File: src/rtl/sw_led_fsm.sv
// sw_led_fsm: Moore FSM stepping through five states on exact switch codes, LEDs identify the state
module sw_led_fsm (
  input  logic       clk,
  input  logic       reset,
  input  logic [2:0] sw,
  output logic [2:0] led
);
  typedef enum logic [2:0] {
    IDLE = 3'd0,
    ST1  = 3'd1,
    ST2  = 3'd2,
    ST3  = 3'd3,
    ST4  = 3'd4
  } state_e;
  // plain vector register so unused encodings (5..7) stay representable and recover
  logic [2:0] state_q, state_d;
  always_ff @(posedge clk) state_q <= reset ? IDLE : state_d;
  always_comb begin
    state_d = state_q;
    led     = 3'b000;
    case (state_q)
      IDLE: state_d = (sw == 3'b001) ? ST1 : (sw == 3'b010) ? ST2 : state_q;
      ST1: begin
        led     = 3'b001;
        state_d = (sw == 3'b010) ? ST2 : state_q;
      end
      ST2: begin
        led     = 3'b010;
        state_d = (sw == 3'b100) ? ST3 : state_q;
      end
      ST3: begin
        led     = 3'b100;
        state_d = (sw == 3'b001) ? ST1 : (sw == 3'b010) ? ST2 : (sw == 3'b111) ? ST4 : state_q;
      end
      ST4: begin
        led     = 3'b111;
        state_d = (sw == 3'b100) ? ST3 : (sw == 3'b000) ? IDLE : state_q;
      end
      default: state_d = IDLE;
    endcase
  end
endmodule

File: config.mk
export PLATFORM = asap7
export DESIGN_NAME = sw_led_fsm
export DESIGN_NICKNAME = d
export VERILOG_FILES = /design/src/rtl/sw_led_fsm.sv
export SDC_FILE = /design/constraint.sdc
export NUM_CORES = 1
export LEC_CHECK = 0
export BUFFER_PORTS_ARGS = -buffer_cell BUFx4_ASAP7_75t_R
export CAP_MARGIN = 10
export CORE_UTILIZATION = 35
export CORNER = WC
export CTS_CLUSTER_DIAMETER = 30
export DETAILED_ROUTE_END_ITERATION = 10
export GPL_TIMING_DRIVEN = 0
export PLACE_DENSITY = 0.69
export SLEW_MARGIN = 25
export SYNTH_ARGS = -nofsm -noshare
export SYNTH_HDL_FRONTEND = slang
export SYNTH_SLANG_ARGS = --single-unit
File: constraint.sdc
# times in ps, capacitances in fF
create_clock -name clk -period 290 [get_ports clk]
set_input_delay 14.5 -clock clk [delete_from_list [all_inputs] [get_ports clk]]
set_output_delay 14.5 -clock clk [all_outputs]
set_load 1 [all_outputs]
Yosys cells after proc, flatten, opt, wreduce, memory -nomap -nowiden
Index checks and enable logic that the tools add are counted.
{"block": "totals", "inputBits": 5, "register_bits": 3, "elab_cells": 25}
{"block": "classes", "n_reduce_logical": 3, "n_mux": 10, "n_eq_ne": 11}
{"op": "$mux 3", "n": 8}
{"op": "$pmux 3 s5", "n": 1}
{"op": "$pmux 3 s4", "n": 1}
{"op": "$eq 3x2->1 const B", "n": 3}
{"op": "$eq 3x3->1 const B", "n": 3}
{"op": "$eq 3x1->1 const B", "n": 2}
{"op": "$logic_not 3->1", "n": 2}
{"op": "$ne 4x4->1 const B", "n": 1}
{"op": "$ne 3x3->1 const B", "n": 1}
{"op": "$reduce_and 3->1", "n": 1}
{"op": "$ne 2x2->1 const B", "n": 1}

Logic depth before layout (Yosys ltp)
Gate-level depths: netlist of the first run.
{"block": "depth", "word_depth": 5, "ltp_mapped": 6, "depth_no_buf": 4}

Worst setup path after synthesis of the first run
Ideal clock, no wire load.
{"block": "synth_timing", "path_kind": "reg-to-reg", "from": "reg state_q[0]", "to": "reg state_q[2]", "stages_incl_launch_ff": 6, "setup_ps": 7.9, "slack_ps": -25.5, "path_buffers": 1, "required_time_ps": 282.1, "t_arrival_ps": 307.6, "cell_sequence": "DFFHQNx1 INVx1 OR4x1 OA211x2 OA211x2 BUFx6f"}
{"block": "synth_between", "elab_chain_cells": 3, "word_cells_on_any_way": 10, "cone_classes": "eq/ne: 7; mux: 1; reduce/logical: 2"}
{"item": "from (decl)", "line": "16", "text": "logic [2:0] state_q, state_d;"}
{"item": "from (signal assigned)", "line": "17", "text": "always_ff @(posedge clk) state_q <= reset ? IDLE : state_d;"}
{"item": "$eq 3x2->1 or $eq 3x3->1 (tied branches)", "line": "21", "text": "case (state_q)"}
{"item": "$ne 4x4->1 (no line) (tied with other cells)"}
{"item": "$reduce_and 3->1 (no line)"}
Parallel ways exist; a longest one is shown, timed or not.
A chain may end at the register's enable or synchronous reset.

Worst setup path in the final report of the first run
{"block": "layout_timing", "from": "reg state_q[2]", "to": "out led[1]"}
{"block": "layout_between", "elab_chain_cells": 2, "word_cells_on_any_way": 5, "cone_classes": "eq/ne: 4; mux: 1"}
{"item": "$eq 3x3->1 (tied with other cells)", "line": "21"}
{"item": "$pmux 3 s4 *", "line": "21"}
{"item": "to (decl)", "line": "6", "text": "output logic [2:0] led"}
Mark *: on every way between the ends. The rest lies on a longest branch, timed or not.

==> metrics, run 1 <==
Largest regs=state_q (3); CP endpoint kind=output pin; Avg Vias per Cell=5.44; DRC viols=0; CTS tree=done; dominant combinational cell family by area after synthesis=simple AND/OR/NAND/NOR gates; Worst slew margin=79.5%; total grt overflow=0; Area growth, synth to finish=49.1%; Ports=8; Slew @ Worst Pin=65.5 ps; post-route setup slack=-19.3 ps; routed vias=588; drt initial violations=13; ANT cells=0; Final Max Slew Viols=0; Die Width=6.23 um; PortBufs=6; vias in the first global route=594; Worst EP required=276 ps; multi-input logic area=4.45 sq um; CP max FO=4; Pwr Density=6450 nW/um^2; RD Place Congestion=0.458; register name with the most flops=state_q; HP Class=in -> reg; WS Path Type=reg -> out; leak pwr=141 nW; largest net degree at the start of global routing=11; max cap viols=0; CP startpoint kind=flop; VDD IR-drop max=0.00227 V; min cycle time layout=309 ps; Worst R2R End=state_q[0]; Post-CTS Hold Buffers=0; Arr. time, crit path=295 ps; Worst setup endpoint=led[1]; cell area after synthesis=6.27 sq um; detailed placement HPWL=89.5 um; failing checks=negative setup slack; Syn. warnings=1; Num Clock Sinks=3; Synth Net Count=63; fmax=3.23 GHz; RSZ-0062 raised after global routing=true; xor and xnor area share after synthesis=10.2%; die height=6.23 um; core footprint=16.8 sq um; sequential share of the synthesized area=14.0%; outcome=complete, but fails checks; post-synthesis compound-gate area fraction=29.3%; Final period util=107%; Initial Util=37.2%; simple-gate portion of the synthesized area=30.5%; Synth cell types=22; Cell Count, Final, Fillers Out=108; Post-Place Cells=94; area share of fa/ha/maj cells after synthesis=0%; clock skew=2.35 ps; wire length per cell=1.29 um; global-route wire length before repair=243 um; CTS H-tree depth=1; FP Rows=15; FF-to-FF Start=state_q[2]; overall routing resource usage=5.25%; Pwr Total=0.0602 mW; flop2flop setup slack=-14 ps; Fillers=111; CTS Buffer Depth=2; clk slew on worst S/H paths=16 ps; Synth Instances=58; share of layout cells above drive strength 1=59.0%; max FFs per register=3; Skew-Pair Late Insertion Delay=51 ps; ANT nets after route=0; Fin. Hold Viols=0; DIE AREA=38.8 sq um; CP startpoint=state_q[2]; CTS Buf Count=3; Seq cells post-synth=3; Total Wirelength=139 um; Setup violations, final=6; root buffer cell=BUFx2; Reg area=0.875 sq um; Layout Nets=84; Synth Area per Inst=0.108 sq um; DRT Pass-1 Iters=3; Reg2Reg Depth=5
==> placed cells by master, fill, tap and decap left out, types with 4 or more instances in the layout <==
cell	count
BUFx2	7
INVx1	5
OA21x2	5
BUFx6f	5
OA211x2	5
OR3x1	5
BUFx3	10
OR4x1	4
==> power breakdown <==
group	switching, mW	total (mW)	internal, mW
combinational	0.0120	0.0318	0.0197
clock	0.00554	0.0163	0.0107
sequential	0.000928	0.0122	0.0112
total	0.0184	0.0602	0.0417
==> through the flow <==
step                cell area, sq um  TNS (ps)  setup slack [ps]  hold WS (ps)  utilization [%]
finish                          9.35     -78.1             -19.3          4.99             55.5
global route                    9.35      -125             -26.1          3.91             55.5
CTS                             9.26     -84.7             -20.7          2.44             55.0
detailed placement              7.77     -83.4             -33.1          60.0             46.1
global placement                7.77     -90.3             -35.1          59.1             46.1
floorplan                       6.28     -36.6             -20.7          29.9                -
==> Yosys cell counts <==
library cell | n | area, sq um
AND2x2 | 3 | 0.262
AND3x1 | 1 | 0.0875
AND4x1 | 2 | 0.204
AO21x1 | 3 | 0.262
AO22x1 | 1 | 0.131
AO32x1 | 1 | 0.117
BUFx2 | 4 | 0.292
BUFx3 | 1 | 0.0875
BUFx6f | 2 | 0.292
DFFHQNx1 | 3 | 0.875
INVx1 | 6 | 0.262
INVx3 | 1 | 0.0729
NAND2x1 | 3 | 0.262
NAND3x1 | 1 | 0.160
NOR2x1 | 1 | 0.0875
OA211x2 | 5 | 0.583
OA21x2 | 5 | 0.510
OAI21x1 | 2 | 0.233
OR3x1 | 5 | 0.437
OR4x1 | 4 | 0.408
XNOR2x2 | 2 | 0.321
XOR2x2 | 2 | 0.321
==> repair_timing <==
item,4_1_cts,5_1_grt
pin swaps,11,7
endpoints found under the setup margin,6,6
gates resized for setup,14,3
setup buffers,11,0
==> worst max-delay path, stage by stage (launching register included) <==
cell	delay (ps)
DFFHQNx1	97
BUFx3	44
XOR2x2	52
AND2x4	29
BUFx6f	21
==> worst min path at each step <==
stage	from	endpoint	slack (ps)	depth (start not counted)
after detailed placement	sw[2]	state_q[1]	60	3
after global routing	sw[2]	state_q[1]	4	3
final	sw[2]	state_q[1]	5	3
after floorplan	reset	state_q[1]	30	2
after global placement	sw[2]	state_q[1]	59	3
after CTS	sw[2]	state_q[1]	2	3
==> logic make-up (layout without fill, tap and decap cells) <==
family / Yosys count / in the layout
simple gates: 20 / 20
compound gates: 17 / 17
buf+inv: 14 / 34
xor+xnor: 4 / 4
flops: 3 / 3
==> cell type report <==
type / instances / area share, %
Sequential cell: 3 / 9.36
Inverter: 7 / 3.74
Clock buffer: 4 / 3.12
Buffer: 6 / 7.33
Timing Repair Buffer: 17 / 19.5
Multi-Input combinational cell: 41 / 47.6
Tap cell: 30 / 9.36
==> per-layer routing <==
metal | routed length (um) | vias up | global-route usage, %
M7 | 0 | - | 0
M6 | 0 | 0 | 0
M5 | 2 | 0 | 2.85
M4 | 12 | 7 | 1.04
M3 | 69 | 27 | 10.0
M2 | 54 | 311 | 11.8
M1 | - | 243 | -
Power figures use the tool's default switching activity.
==> run 2: changes to the inputs <==
- SKIP_LAST_GASP: not set -> 1
==> run 2 against run 1 <==
  * The run still ends with negative setup slack unresolved
  * Total power rose by 0.99%
  * Flip-flop and latch count stayed put
  * Worst hold slack got worse by 2.5 ps
  * Via count is 3.1% higher
  * Count of clock-buffer cells in the layout did not move
  * Clock power hardly changed
  * Die area stayed put
  * Setup slack better by 0.36 ps
  * Highest routed layer unchanged
==> metrics, run 2 (synthesis gave the netlist of run 1 again) <==
ANT nets after route=0; Die Width=6.23 um; Ports=8; RD Place Congestion=0.458; DRC viols=0; CTS H-tree depth=1; largest net degree at the start of global routing=11; ANT cells=0; CP max FO=4; Largest regs=state_q (3); min cycle time layout=309 ps; Slew @ Worst Pin=65.1 ps; most frequent cells in the layout=10 x BUFx2, 7 x BUFx6f; DRT Pass-1 Iters=2; detailed placement HPWL=89.5 um; Initial Util=37.2%; max FFs per register=3; Worst EP required=276 ps; RSZ-0062 raised after global routing=true; Worst slew margin=79.7%; core footprint=16.8 sq um; Area growth, synth to finish=50.2%; CP endpoint kind=output pin; CP startpoint kind=flop; outcome=complete, but fails checks; routing usage on M2=11.8%; Final Max Slew Viols=0; fmax=3.24 GHz; M4 Usage GRT=1.04%; Reg area=0.875 sq um; CTS Buffer Depth=2; DIE AREA=38.8 sq um; VDD IR-drop max=0.00228 V; root buffer cell=BUFx2; Cell Count, Final, Fillers Out=108; WS Path Type=reg -> out; Pwr Density=6460 nW/um^2; global-route wire length before repair=243 um; Pwr Total=0.0608 mW; Total Wirelength=137 um; max cap viols=0; Avg Vias per Cell=5.61; clock skew=2.44 ps; register name with the most flops=state_q; commonest non-fill, non-tap cell in the layout=BUFx2; GR Util M3=10.0%; share of layout cells above drive strength 1=59.0%; FP Rows=15; Post-Place Cells=94; overall routing resource usage=5.25%; drt initial violations=14; Hold WS=2.52 ps; Final period util=107%; CTS Buf Count=3; Setup violations, final=6; total grt overflow=0; Fin. Hold Viols=0; Arr. time, crit path=294 ps; failing checks=negative setup slack; busiest layer in global routing=M2; Num Clock Sinks=3; CTS tree=done; routed vias=606; Layout Nets=84; PortBufs=6; die height=6.23 um; Skew-Pair Late Insertion Delay=51 ps; multi-input logic area=4.45 sq um; Fillers=109; Post-CTS Hold Buffers=0; vias in the first global route=594; wire length per cell=1.27 um; HP Class=in -> reg; clk slew on worst S/H paths=17 ps; leak pwr=144 nW; post-route setup slack=-18.9 ps; pre-CTS setup slack=-33.1 ps
## run 2: final cells by class
cell class	count	share of cell area, %
clock buffers	4	3.10
plain buffers	6	7.28
well taps	30	9.29
inverters	7	3.72
multi-input cells	41	47.2
repair buffers	17	20.1
flip-flops and latches	3	9.29
## run 2: timing repair
action | in CTS | in global routing
setup buffers | 11 | 0
hold endpoints to repair | 0 | 0
cloned | 0 | 0
gates resized for setup | 11 | 5
endpoints found under the setup margin | 6 | 6
pin swaps | 11 | 6
## run 2: through the flow
step                TNS [ps]  utilization (%)  cell area, sq um
finish                 -92.7             55.9              9.42
detailed placement     -83.4             46.1              7.77
CTS                    -88.5             54.6              9.20
floorplan              -36.6                -              6.28
global placement       -90.3             46.1              7.77
global route            -143             55.9              9.42
## run 2: metal layers
layer	wire, um	vias to the layer above
M1	-	243
M2	58	326
M3	65	29
M4	10	8
M5	3	0
M6	0	0
M7	0	-
## run 2: power breakdown
part           internal, mW  leakage [nW]  switching (mW)
registers            0.0112          7.94        0.000918
clock network        0.0107          3.77         0.00559
logic                0.0202           132          0.0121
## run 2: worst paths after layout
| path | slack [ps] | cells after the start | end | startpoint |
|---|---|---|---|---|
| min reg2reg | 137 | 3 | state_q[1] | state_q[1] |
| min | 3 | 3 | state_q[1] | sw[2] |
| max | -19 | 4 | led[1] | state_q[2] |
| max reg2reg | -15 | 6 | state_q[1] | state_q[0] |
## run 2: critical path, stage by stage, from the launching register on
cell	delay, ps
DFFHQNx1	97
BUFx3	43
XOR2x2	52
AND2x4	29
BUFx6f	21
==> run 3: changes to the inputs <==
- ABC_AREA: not set -> 1
==> run 3 against run 2 <==
  * The run still ends with negative setup slack unresolved
  * Total power up 140%
  * Worst hold slack better by 19 ps
  * Critical path depth up 1
  * Clock power down 6%
  * Sequential power up 98%
  * Via count down 20%
  * Global-route usage down 1.8 points
  * Flip-flop and latch count unchanged
  * Fmax up 3.6%
==> metrics, run 3 <==
Comb pwr share=72.8%; vias in the first global route=498; FFs w/ async S/R, synth=0%; CTS tree=done; Synth Area per Inst=0.121 sq um; Synth Instances=57; share of layout cells above drive strength 1=55.3%; FP Rows=16; post-route setup slack=-8.14 ps; cell area after synthesis=6.90 sq um; CP endpoint kind=output pin; FF-to-FF Start=state_q[2]; PortBufs=6; total grt overflow=0; clock share of power=10.6%; Num Clock Sinks=3; DRC viols=0; Worst EP required=276 ps; min cycle time layout=298 ps; Setup violations, final=5; Yosys top cell by area=DFFHQNx1; Fin. Hold Viols=0; outcome=complete, but fails checks; Fillers=115; routed vias=484; Pwr Density=14500 nW/um^2; RSZ-0062 raised after global routing=true; clock skew=2.01 ps; Largest regs=state_q (3); Final Max Slew Viols=0; Worst R2R End=state_q[0]; overall routing resource usage=3.49%; HP Class=in -> reg; DIE AREA=41.4 sq um; CTS Buf Count=3; Skew-Pair Late Insertion Delay=49 ps; Avg Vias per Cell=4.48; Layout Nets=82; failing checks=negative setup slack; Total Wirelength=105 um; RD Place Congestion=0.458; Area growth, synth to finish=44.8%; Final period util=103%; Seq cells post-synth=3; Cell Count, Final, Fillers Out=108; drt initial violations=7; clk slew on worst S/H paths=14 ps; CTS H-tree depth=1; post-synth top area share=12.7%; hold depth=4; CTS Buffer Depth=2; ANT nets after route=0; Arr. time, crit path=284 ps; WS Path Type=reg -> out; commonest non-fill, non-tap cell in the layout=BUFx2; min-delay src=reset; largest net degree at the start of global routing=7; root buffer cell=BUFx2; top-count cell post-synth=NAND2x1; fmax=3.35 GHz; Worst slew margin=80.0%; hold path endpoint=state_q[2]; die height=6.44 um; Most used DFF post-synth=DFFHQNx1; detailed placement HPWL=79.7 um; Sequential Power Share=16.6%; Initial Util=36.5%; Synth cell types=18; total net switching power=0.0674 mW; flop2flop setup slack=-7 ps; max FFs per register=3; Synth Net Count=62; Syn. warnings=1; Slew @ Worst Pin=64.1 ps; Ports=8; switching fraction of total power=46.4%; global-route wire length before repair=190 um; ANT cells=0; DRT Pass-1 Iters=2; CP startpoint kind=flop; Hold WS=21.1 ps; VDD IR-drop max=0.00570 V; Post-CTS Hold Buffers=0; sequential share of the synthesized area=12.7%; core footprint=18.9 sq um; Die Width=6.44 um; Int Power=0.0777 mW; wire length per cell=0.972 um; Reg2Reg Depth=6; leak pwr=128 nW; leading cell types by count after synthesis=9 x NAND2x1, 7 x AOI21x1, 7 x NOR2x1, 5 x INVx1, 4 x NAND2x2; max cap viols=0; most frequent cells in the layout=10 x BUFx2, 7 x NAND2x1, 7 x AOI21x1, 6 x NAND2x2; CP max FO=3; Area contributors post-synth=DFFHQNx1 13%, AOI21x1 12%, NAND2x1 11%, NOR2x1 8.9%, NAND2x2 8.5%; register name with the most flops=state_q; Post-Place Cells=95
## run 3: final cells by class
cell class / instances / area, sq um / share of cell area [%]
clock buffers: 4 / 0.292 / 2.92
well taps: 32 / 0.933 / 9.34
multi-input cells: 41 / 5.42 / 54.3
flip-flops and latches: 3 / 0.904 / 9.05
plain buffers: 2 / 0.292 / 2.92
inverters: 11 / 0.671 / 6.72
repair buffers: 15 / 1.47 / 14.7
## run 3: metrics by stage
step / TNS [ps] / util (%) / setup slack (ps) / total power, mW / area, sq um
4_1_cts: -46.4 / 51.4 / -12.5 / 0.141 / 9.71
2_1_floorplan: -54.8 / - / -21.8 / 0.0945 / 6.95
3_3_place_gp: -93.3 / 45.0 / -34.7 / 0.110 / 8.50
6_report: -26.3 / 52.9 / -8.14 / 0.145 / 9.99
3_5_place_dp: -93.5 / 45.0 / -34.9 / 0.110 / 8.50
5_1_grt: -85.8 / 52.9 / -18.0 / 0.152 / 9.99
## run 3: cell families after synthesis
kind of cell	after synthesis	synth area share [%]
AO/OA/AOI/OAI	11	19.0
buffers and inverters	13	14.0
flip-flops	3	12.7
AND/OR/NAND/NOR	30	54.3
## run 3: power groups by stage
stage	Combinational [mW]	Sequential, mW	Clock (mW)
2_1_floorplan	0.0696	0.0249	0
3_3_place_gp	0.0847	0.0253	0
3_5_place_dp	0.0847	0.0253	0
4_1_cts	0.101	0.0250	0.0155
5_1_grt	0.111	0.0244	0.0166
6_report	0.106	0.0241	0.0154
## run 3: repair_timing
item / 4_1_cts / 5_1_grt
gates cloned: 0 / 0
pin swaps: 7 / 5
gates resized for setup: 9 / 3
setup buffers: 8 / 1
setup endpoints to repair: 6 / 6
## run 3: layer usage
layer / GRT usage, % / routed length, um / part of all wire (%)
M4: 1.31 / 5 / 4.8
M2: 6.86 / 36 / 34
M7: 0 / 0 / 0
M6: 0 / 0 / 0
M5: 1.35 / 2 / 1.9
M3: 7.43 / 59 / 56
## run 3: worst max-delay path, cell delays in order (launching register included)
cell and delay (ps):
DFFHQNx2 106, INVx5 25, NOR2x2 25, NAND2x2 29, NAND2x1 20, BUFx4f 29
## run 3: how the worst max path moves through the flow
stage                          start  slack, ps    endpoint  cells after the start
after global placement    state_q[2]        -35  state_q[2]                      6
after detailed placement  state_q[2]        -35  state_q[2]                      7
after floorplan           state_q[2]        -22  state_q[2]                      6
after global routing      state_q[1]        -18  state_q[0]                      7
final                     state_q[2]         -8      led[2]                      5
after CTS                 state_q[1]        -12  state_q[0]                      7
